File: src/rtl/noise_arbiter.sv
// Round-robin arbiter sharing the noise-level select `s` between requesters A and B.
// A granted level is held for DWELL cycles, then one GAP cycle returns `s` to IDLE_LEVEL before rearbitration.
module noise_arbiter #(
  parameter int unsigned DWELL      = 16,
  parameter logic [2:0]  IDLE_LEVEL = 3'b000
) (
  input  logic       clk,
  input  logic       rst,
  input  logic       req_a,
  input  logic [2:0] lvl_a,
  input  logic       req_b,
  input  logic [2:0] lvl_b,
  output logic [2:0] s,
  output logic [1:0] grant,
  output logic [1:0] done,
  output logic       busy
);

  typedef enum logic [1:0] {
    IDLE = 2'd0,
    HOLD = 2'd1,
    GAP  = 2'd2
  } state_t;

  localparam logic [7:0] CNT_LOAD = 8'(DWELL - 1);

  state_t     state, state_nx;
  logic [7:0] cnt, cnt_nx;
  logic [2:0] s_nx;
  logic [1:0] grant_nx, done_nx;
  logic       last_b, last_b_nx;   // 1 when B held the most recent grant
  logic       pick_b;
  logic       owner_req;
  logic       expired;

  // On a tie, the requester that did not hold the previous grant wins.
  assign pick_b    = req_b && (!req_a || !last_b);
  assign owner_req = grant[1] ? req_b : req_a;
  assign expired   = (cnt == 8'd0);
  assign busy      = (state != IDLE);

  always_comb begin
    // NOTE: every output of this block gets a default first, so no path can leave one unassigned and infer a latch.
    state_nx  = state;
    cnt_nx    = cnt;
    s_nx      = s;
    grant_nx  = grant;
    done_nx   = 2'b00;
    last_b_nx = last_b;

    unique case (state)
      IDLE: begin
        if (req_a || req_b) begin
          state_nx = HOLD;
          grant_nx = pick_b ? 2'b10 : 2'b01;
          s_nx     = pick_b ? lvl_b : lvl_a;
          cnt_nx   = CNT_LOAD;
        end
      end

      HOLD: begin
        // Expiry takes priority over an abort in the same cycle, so done still pulses.
        if (expired || !owner_req) begin
          state_nx  = GAP;
          grant_nx  = 2'b00;
          s_nx      = IDLE_LEVEL;
          cnt_nx    = 8'd0;
          done_nx   = expired ? grant : 2'b00;
          last_b_nx = grant[1];
        end else begin
          cnt_nx = cnt - 8'd1;
        end
      end

      GAP: begin
        state_nx = IDLE;
      end

      default: begin
        state_nx = IDLE;
        grant_nx = 2'b00;
        s_nx     = IDLE_LEVEL;
        cnt_nx   = 8'd0;
      end
    endcase
  end

  // Reset is sampled on the clock edge and overrides everything, including an in-flight grant.
  always_ff @(posedge clk) begin
    // NOTE: state registers use non-blocking assignments so every flop samples pre-edge values regardless of statement order.
    if (!rst) begin
      state  <= IDLE;
      cnt    <= 8'd0;
      s      <= IDLE_LEVEL;
      grant  <= 2'b00;
      done   <= 2'b00;
      last_b <= 1'b1;
    end else begin
      state  <= state_nx;
      cnt    <= cnt_nx;
      s      <= s_nx;
      grant  <= grant_nx;
      done   <= done_nx;
      last_b <= last_b_nx;
    end
  end

endmodule

File: config.mk
export PLATFORM = ihp-sg13g2
export DESIGN_NAME = noise_arbiter
export DESIGN_NICKNAME = d
export VERILOG_FILES = /design/src/rtl/noise_arbiter.sv
export SDC_FILE = /design/constraint.sdc
export NUM_CORES = 1
export LEC_CHECK = 0
export BUFFER_PORTS_ARGS = -buffer_cell sg13g2_buf_2
export CAP_MARGIN = 20
export CORE_ASPECT_RATIO = 1.2
export CORE_UTILIZATION = 31
export DETAILED_ROUTE_END_ITERATION = 8
export SYNTH_ARGS = -nofsm -noshare
export SYNTH_HDL_FRONTEND = slang
export SYNTH_SLANG_ARGS = --single-unit
File: constraint.sdc
create_clock -name clk -period 3.15 [get_ports clk]
set_clock_uncertainty 0.1 [all_clocks]
set_input_delay 0.1575 -clock clk [delete_from_list [all_inputs] [get_ports clk]]
set_output_delay 0.1575 -clock clk [all_outputs]
set_load 0.01 [all_outputs]
==> results.sh, run 1 <==
export IMPL_cap_violations=0
export IMPL_insertion_delay_ns=0.18
export IMPL_synthTopCellsByArea="dfrbpq_1 (51%), a21oi_1 (5.8%), nand2_1 (5.5%)"
export IMPL_clockBufferDepth=2
export IMPL_slew_headroom_pct=91.16
export IMPL_synth_seq_cells=18
export IMPL_root_buffer="buf_4"
export IMPL_layout_drive_gt1_share_pct=18.24
export IMPL_rsz0062_at_grt="false"
export IMPL_numCtsBuffers=5
export IMPL_path_class="reg2reg"
export IMPL_crit_required_ns=3.11
export IMPL_path_depth=5
export IMPL_critical_path_peak_fanout=8
export IMPL_vias_per_cell=5.797
export IMPL_syn_inst=107
export IMPL_leakage_nw=213.7
export IMPL_hold_viol=0
export IMPL_cts_clk_slew_worst_paths_ns=0.04
export IMPL_die_area_mm2=0.01205
export IMPL_post_cts_resize_count=0
export IMPL_synth_most_common_cell="dfrbpq_1"
export IMPL_vias=858
export IMPL_areaGrowthSynthToFinish_pct=20.36
export IMPL_layout_nets=158
export IMPL_synth_top_area_cell="dfrbpq_1"
export IMPL_rr_worst_depth=5
export IMPL_critPathArrivalTime_ns=1.29
export IMPL_synth_avg_cell_area_um2=16.16
export IMPL_grtUsageTotal_pct=3.548
export IMPL_timing_rr_start="cnt[0]"
export IMPL_port_buffers=17
export IMPL_min_period_ns=1.331
export IMPL_start_kind="flop"
export IMPL_final_util_pct=38.74
export IMPL_cts_tree="built"
export IMPL_vdd_ir_drop_max_mv=1.671
export IMPL_synth_top_area_share_pct=51.00
export IMPL_synthFlopType="dfrbpq_1"
export IMPL_crit_family="simple AND/OR/NAND/NOR gates"
export IMPL_num_rows=21
export IMPL_clock_fmax_mhz=751.5
export IMPL_htreeDepth=2
export IMPL_regArea_um2=881.8
export IMPL_yosys_warnings=1
export IMPL_grt_max_degree=9
export IMPL_die_h_um=116.8
export IMPL_critPathSlowestCell="or4_2"
export IMPL_power_density_mw_per_mm2=252.4
export IMPL_antenna_found_initial=0
export IMPL_period_share_pct=42.24
export IMPL_finalWeightedCongestion=0.4429
export IMPL_post_cts_repair_setup_buffers=0
export IMPL_seq_area_frac_synth_pct=51.00
export IMPL_dr_wl_metal3_mm=1.176
export IMPL_grt_pass1_wl_mm=4.572
export IMPL_cts_sinks=18
export IMPL_dr_pass1_iters=4
export IMPL_io_pins=18
export IMPL_max_stage_delay_ns=0.30
export IMPL_cts_hold_buf=0
export IMPL_final_antenna_net_count=0
export IMPL_drv_fanout=0
export IMPL_cp_startpoint="cnt[0]"
export IMPL_grt_pass1_vias=765
export IMPL_hold_path_class="in2reg"
export IMPL_synth_cell_types=29
export IMPL_dp_hpwl_mm=2.312
export IMPL_worstReg2RegEnd="s[1]"
export IMPL_tightest_slew_ns=0.2217
export IMPL_wl_per_cell_um=19.76
export IMPL_setup_worst_path_end_class="flop"
export IMPL_wl_mm=2.924
export IMPL_outcome="finished clean"
export IMPL_path_cells="or4_2 -> or3_1 -> buf_1 -> a21oi_2 -> o21ai_1"
export IMPL_synth_common_cells="dfrbpq_1 (18), nand2_1 (13), a21oi_1 (11)"
export IMPL_syn_cell_area_mm2=0.001729
export IMPL_drv_slew=0
export IMPL_fin_tns_setup_ns=0
export IMPL_multi_input_area_um2=758.4
export IMPL_metal2_length_mm=1.667
export IMPL_drc_errors=0
export IMPL_wl_metal4_um=81
export IMPL_core_area_mm2=0.005372
export IMPL_setup_viol=0
export IMPL_taps=0
export IMPL_start_util_pct=32.19
export IMPL_reg2reg_slack_ns=1.82
export IMPL_die_w_um=103.2
export IMPL_antenna_cells=0
export IMPL_crit_buf_inv=1
export IMPL_crit_end="s[1]"
export IMPL_drt_iter0_drc=42
export IMPL_gr_total_overflow=0
export IMPL_fillCellCount=344
worst min-delay path: stages:
cell and delay [ns]:
buf_2 0.09, nand2_1 0.04, a21oi_1 0.03
registers in the layout (all words and copies together) (netlist names):
name	flops
state	2
s	3
cnt	8
last_b	1
grant	2
done	2
cell usage in the layout, fill, tap and decap left out, drive strengths merged, types with 2 or more instances in the layout:
cell / synthesis / layout
or3: 3 / 3
a21oi: 12 / 12
tiehi: 1 / 18
and4: 2 / 2
a22oi: 6 / 6
nand3b: 2 / 2
nor4: 5 / 5
nor2: 2 / 2
o21ai: 8 / 8
nand2b: 3 / 3
nor3: 5 / 5
inv: 8 / 10
buf: 4 / 26
and3: 3 / 3
or2: 2 / 2
nand3: 3 / 3
nand2: 13 / 13
a21o: 2 / 2
dfrbpq: 18 / 18
stage by stage:
step	total power, mW	hold WS, ns	instance area, µm²	worst slack (ns)	std cells
global placement	0.4150	0.1751	1998	1.859	141
CTS	0.5306	0.05719	2081	1.816	148
finish	0.5252	0.06589	2081	1.819	148
detailed placement	0.4168	0.1872	1998	1.829	141
floorplan	0.3956	0.1577	1853	2.009	124
global route	0.5507	0.06227	2081	1.728	148
report_power, final:
part           switching [mW]  internal, mW
clock network          0.0511        0.0601
registers              0.0102         0.330
logic                  0.0416        0.0322
kinds of logic (layout without fill, tap and decap cells):
family / after synthesis / after routing / synth area share, %
AND/OR/NAND/NOR: 47 / 47 / 26.76
AO/OA/AOI/OAI: 28 / 28 / 16.04
flip-flops: 18 / 18 / 51.00
buffers and inverters: 12 / 36 / 4.723
other: 1 / 18 / 0.4198
multiplexers: 1 / 1 / 1.049
final cells by class:
cell class / instances / share of cell area (%)
Clock inverter: 2 / 0.5231
Clock buffer: 5 / 3.487
Inverter: 8 / 2.092
Timing Repair Buffer: 21 / 8.806
Multi-Input combinational cell: 76 / 36.44
Sequential cell: 18 / 42.37
Tie cell: 18 / 6.277
layer usage:
metal   track usage (%)  up-vias  share of wire, %
Metal5                0        -                 0
Metal4                0        0               2.8
Metal3            5.183       20                40
Metal2            9.585      380                57
Metal1                -      458                 -
how the worst min path moves through the flow:
stage | startpoint | endpoint | slack [ns] | depth (start not counted)
6_report | rst | state[1] | 0.07 | 3
5_1_grt | rst | state[1] | 0.06 | 3
4_1_cts | rst | state[1] | 0.06 | 3
3_5_place_dp | cnt[7] | cnt[7] | 0.19 | 2
3_3_place_gp | cnt[7] | cnt[7] | 0.18 | 2
2_1_floorplan | cnt[7] | cnt[7] | 0.16 | 2
Power figures use the tool's default switching activity.
==> run 2: changes to the inputs <==
clock period = 1.4 ns   (was 3.15 ns; I/O delays follow)
==> run 2 against run 1 <==
  * Critical path depth down 1
  * Die area unchanged
  * Fmax up 2.9%
  * Largest cell class unchanged
==> results.sh, run 2 (same netlist as run 1, synthesis figures left out) <==
export IMPL_layout_nets=165
export IMPL_port_buffers=17
export IMPL_clockBufferDepth=2
export IMPL_crit_buf_inv=0
export IMPL_crit_required_ns=1.36
export IMPL_path_class="reg2reg"
export IMPL_regArea_um2=881.8
export IMPL_hold_depth=3
export IMPL_root_buffer="buf_4"
export IMPL_wl_metal4_um=254
export IMPL_start_kind="flop"
export IMPL_cts_hold_buf=6
export IMPL_rsz0062_at_grt="false"
export IMPL_tightest_slew_ns=0.2078
export IMPL_post_cts_resize_count=0
export IMPL_max_stage_delay_ns=0.30
export IMPL_fin_tns_setup_ns=0
export IMPL_setup_worst_path_end_class="flop"
export IMPL_drc_errors=0
export IMPL_hold_viol=0
export IMPL_insertion_delay_ns=0.19
export IMPL_slew_headroom_pct=91.71
export IMPL_power_density_mw_per_mm2=548.0
export IMPL_largest_register="cnt"
export IMPL_wl_per_cell_um=21.85
export IMPL_antenna_cells=0
export IMPL_die_area_mm2=0.01205
export IMPL_worstReg2RegEnd="cnt[2]"
export IMPL_dr_pass1_iters=4
export IMPL_leakage_nw=205.1
export IMPL_cap_violations=0
export IMPL_dr_wl_metal3_mm=1.180
export IMPL_die_w_um=103.2
export IMPL_vdd_ir_drop_max_mv=3.273
export IMPL_reg2reg_slack_ns=0.11
export IMPL_io_pins=18
export IMPL_cts_clk_slew_worst_paths_ns=0.04
export IMPL_numCtsBuffers=5
export IMPL_mostFrequentLayoutCells="dfrbpq_1 (18), tiehi (18), buf_2 (17)"
export IMPL_wl_mm=3.387
export IMPL_grtUsageTotal_pct=4.100
export IMPL_core_area_mm2=0.005372
export IMPL_path_cells="or4_2 -> or3_1 -> a21oi_1 -> nor4_1"
export IMPL_post_cts_repair_setup_buffers=0
export IMPL_drv_fanout=0
export IMPL_htreeDepth=2
export IMPL_finalWeightedCongestion=0.4412
export IMPL_grt_pass1_vias=843
export IMPL_grt_pass1_wl_mm=5.248
export IMPL_hold_path_end="s[1]"
export IMPL_drt_iter0_drc=74
export IMPL_outcome="finished clean"
export IMPL_vias=909
export IMPL_dp_hpwl_mm=2.646
export IMPL_areaGrowthSynthToFinish_pct=26.44
export IMPL_antenna_found_initial=0
export IMPL_crit_family="simple AND/OR/NAND/NOR gates"
export IMPL_holdWs_ns=0.008778
export IMPL_setup_viol=0
export IMPL_num_rows=21
export IMPL_min_period_ns=1.293
export IMPL_taps=0
export IMPL_drv_slew=0
export IMPL_period_share_pct=92.33
export IMPL_multi_input_area_um2=758.4
export IMPL_hold_path_class="in2reg"
export IMPL_gr_total_overflow=0
export IMPL_rr_worst_depth=4
export IMPL_hp_start="lvl_a[1]"
export IMPL_cts_tree="built"
export IMPL_metal2_length_mm=1.952
export IMPL_fillCellCount=354
export IMPL_layout_drive_gt1_share_pct=17.42
export IMPL_vias_per_cell=5.865
export IMPL_final_antenna_net_count=0
export IMPL_critPathSlowestCell="or4_2"
export IMPL_cts_sinks=18
export IMPL_reg_top3="cnt (8), s (3)"
export IMPL_start_util_pct=32.19
export IMPL_critPathArrivalTime_ns=1.25
export IMPL_timing_rr_start="cnt[0]"
export IMPL_largest_register_ffs=8
export IMPL_critical_path_peak_fanout=8
export IMPL_clock_fmax_mhz=773.6
export IMPL_die_h_um=116.8
export IMPL_grt_max_degree=9
## run 2: worst max path at each step
| stage | start | endpoint | slack (ns) | depth (start not counted) |
|---|---|---|---|---|
| 5_1_grt | cnt[0] | cnt[2] | 0.05 | 4 |
| 3_3_place_gp | cnt[0] | s[0] | 0.17 | 4 |
| 3_5_place_dp | cnt[0] | grant[1] | 0.14 | 4 |
| 6_report | cnt[0] | cnt[2] | 0.11 | 4 |
| 2_1_floorplan | cnt[0] | grant[0] | 0.26 | 5 |
| 4_1_cts | cnt[0] | cnt[2] | 0.13 | 4 |
## run 2: report_power, final
part / switching (mW) / internal (mW) / total (mW)
registers: 0.0244 / 0.742 / 0.767
logic: 0.102 / 0.0824 / 0.185
clock network: 0.111 / 0.135 / 0.247
## run 2: area by class of cell
cell class / instances / area share, %
clock buffers: 5 / 3.320
clock inverters: 2 / 0.4979
inverters: 8 / 1.992
multi-input cells: 76 / 34.69
flip-flops and latches: 18 / 40.33
tie cells: 18 / 5.975
repair buffers: 28 / 13.20
## run 2: per-layer routing
metal	up-vias	track usage (%)	part of all wire (%)
Metal5	-	0	0
Metal4	0	0.5638	7.5
Metal3	32	5.093	35
Metal2	400	11.72	58
Metal1	477	-	-
## run 2: per-stage QoR
| stage | power [mW] | setup slack [ns] | utilization (%) | area (µm²) | cells |
|---|---|---|---|---|---|
| 3_3_place_gp | 0.9369 | 0.1737 | 37.32 | 2005 | 142 |
| 3_5_place_dp | 0.9465 | 0.1406 | 37.32 | 2005 | 142 |
| 4_1_cts | 1.203 | 0.1262 | 40.70 | 2186 | 155 |
| 5_1_grt | 1.250 | 0.04691 | 40.70 | 2186 | 155 |
| 2_1_floorplan | 0.8901 | 0.2593 | - | 1853 | 124 |
| 6_report | 1.198 | 0.1074 | 40.70 | 2186 | 155 |
## run 2: worst reg2reg max path, stage by stage (launching register included)
cell and delay [ns]:
dfrbpq_1 0.24, or4_2 0.30, or3_1 0.26, a21oi_1 0.18, nor4_1 0.09
==> run 3: changes to the inputs <==
--- a/config.mk
+++ b/config.mk
@@ -12,2 +12,4 @@
 export DETAILED_ROUTE_END_ITERATION = 8
+export REMOVE_ABC_BUFFERS = 1
+export SKIP_LAST_GASP = 1
 export SYNTH_ARGS = -nofsm -noshare
--- a/constraint.sdc
+++ b/constraint.sdc
@@ -4,2 +4,2 @@
 set_output_delay 0.07 -clock clk [all_outputs]
-set_load 0.01 [all_outputs]
+set_load 0.1 [all_outputs]
==> run 3 against run 2 <==
  * Utilization grew 0.74 points
  * Global-route usage grew 0.078 points
  * Routed wire length shrank 1.2%
  * Setup slack lost 0.043 ns
  * Non-clock buffer count grew 2
  * Hold slack lost 0.0038 ns
  * Via count shrank 2.0%
  * Highest routed layer unchanged
==> results.sh, run 3 (same netlist as run 1, synthesis figures left out) <==
export IMPL_grtUsagemetal4_pct=0
export IMPL_antenna_found_initial=0
export IMPL_rsz0062_at_grt="false"
export IMPL_max_stage_delay_ns=0.41
export IMPL_crit_family="buffers and inverters"
export IMPL_gr_total_overflow=0
export IMPL_crit_required_ns=1.35
export IMPL_die_area_mm2=0.01205
export IMPL_setup_viol=0
export IMPL_num_rows=21
export IMPL_drc_errors=0
export IMPL_wl_per_cell_um=21.32
export IMPL_final_antenna_net_count=0
export IMPL_power_density_mw_per_mm2=569.1
export IMPL_critPathArrivalTime_ns=1.29
export IMPL_layout_drive_gt1_share_pct=19.11
export IMPL_setup_worst_path_end_class="flop"
export IMPL_drv_slew=0
export IMPL_vdd_ir_drop_max_mv=3.062
export IMPL_design_area_mm2=0.002226
export IMPL_finalWeightedCongestion=0.4355
export IMPL_root_buffer="buf_4"
export IMPL_mostFrequentLayoutCells="dfrbpq_1 (18), tiehi (18), buf_2 (17)"
export IMPL_io_pins=18
export IMPL_final_cells=157
export IMPL_path_class="in2reg"
export IMPL_htreeDepth=2
export IMPL_hold_path_end="s[2]"
export IMPL_rr_worst_depth=5
export IMPL_busiest_layer="Metal2"
export IMPL_slew_headroom_pct=91.23
export IMPL_drt_iter0_drc=64
export IMPL_critical_path_peak_fanout=8
export IMPL_insertion_delay_ns=0.18
export IMPL_grtUsageTotal_pct=4.178
export IMPL_worstReg2RegEnd="s[1]"
export IMPL_fin_tns_setup_ns=0
export IMPL_vias_per_cell=5.675
export IMPL_start_kind="primary input"
export IMPL_cp_common_cell="dlygate4sd3_1"
export IMPL_largest_register="cnt"
export IMPL_core_area_mm2=0.005372
export IMPL_crit_buf_inv=3
export IMPL_hold_viol=0
export IMPL_grt_use_metal3_pct=5.452
export IMPL_grt_pass1_wl_mm=5.544
export IMPL_dr_pass1_iters=4
export IMPL_clock_fmax_mhz=748.9
export IMPL_clockBufferDepth=2
export IMPL_taps=0
export IMPL_grt_metal2_usage_pct=12.16
export IMPL_cts_tree="built"
export IMPL_period_share_pct=95.37
export IMPL_drv_fanout=0
export IMPL_hold_depth=3
export IMPL_antenna_cells=0
export IMPL_areaGrowthSynthToFinish_pct=28.75
export IMPL_die_w_um=103.2
export IMPL_largest_register_ffs=8
export IMPL_dp_hpwl_mm=2.535
export IMPL_min_period_ns=1.335
export IMPL_die_h_um=116.8
export IMPL_placed_cell_area_mm2=0.002012
export IMPL_post_cts_repair_setup_buffers=0
export IMPL_placedCellCount=143
export IMPL_grt_max_degree=9
export IMPL_reg_top3="cnt (8), s (3)"
export IMPL_timing_rr_start="state[0]"
export IMPL_tightest_slew_ns=0.2199
export IMPL_wl_mm=3.347
export IMPL_hp_start="lvl_a[2]"
export IMPL_outcome="finished clean"
export IMPL_cts_sinks=18
export IMPL_cp_startpoint="rst"
export IMPL_path_cells="dlygate4sd3_1 -> buf_2 -> and4_2 -> a22oi_1 -> dlygate4sd3_1 -> o21ai_1"
export IMPL_hold_path_class="in2reg"
export IMPL_cts_clk_slew_worst_paths_ns=0.04
export IMPL_port_buffers=17
export IMPL_numCtsBuffers=5
export IMPL_critPathSlowestCell="dlygate4sd3_1"
export IMPL_grt_pass1_vias=887
export IMPL_vias=891
export IMPL_start_util_pct=32.19
export IMPL_reg2reg_slack_ns=0.07
export IMPL_leakage_nw=205.0
export IMPL_layout_nets=167
export IMPL_cap_violations=0
## run 3: worst max-delay path by stage
| stage | slack (ns) | end | depth (start not counted) |
|---|---|---|---|
| after floorplan | 0.04 | cnt[1] | 4 |
| after global placement | 0.19 | s[1] | 4 |
| after detailed placement | 0.17 | grant[0] | 4 |
| after CTS | 0.03 | s[1] | 7 |
| after global routing | 0.005 | s[1] | 5 |
| final | 0.06 | s[1] | 6 |
## run 3: what timing repair did
action,CTS,global route
endpoints found under the hold margin,4,0
gates resized for setup,0,3
hold buffers,8,0
endpoints found under the setup margin,0,2
## run 3: worst reg2reg max path, stage delays in order (launching register included)
cell and delay (ns):
dfrbpq_1 0.22, nor2_2 0.12, and4_2 0.23, a22oi_1 0.09, dlygate4sd3_1 0.41, o21ai_1 0.04
## run 3: area by class of cell
cell class,count,area (µm²)
Inverter,8,43.55
Timing Repair Buffer,30,321.1
Clock buffer,5,72.58
Fill cell,346,3146
Clock inverter,2,10.89
Sequential cell,18,881.8
Multi-Input combinational cell,76,765.7
Tie cell,18,130.6
## run 3: where the power goes
group | internal, mW | switching, mW | total (mW)
clock network | 0.135 | 0.114 | 0.250
registers | 0.742 | 0.0211 | 0.763
logic | 0.0890 | 0.165 | 0.254
total | 0.966 | 0.301 | 1.27
## run 3: per-stage QoR
stage	hold WS [ns]	power [mW]	setup slack [ns]	util, %
2_1_floorplan	0.05171	0.9397	0.03584	-
3_3_place_gp	0.1633	0.9990	0.1931	37.45
3_5_place_dp	0.1762	1.005	0.1667	37.45
4_1_cts	0.0002507	1.278	0.02656	41.44
5_1_grt	0.0007285	1.330	0.005421	41.44
6_report	0.004981	1.267	0.06478	41.44
## run 3: routing by layer
metal	wire (µm)	up-vias
Metal2	2043	384
Metal4	149	0
Metal1	-	479
Metal3	1154	28
Metal5	0	-
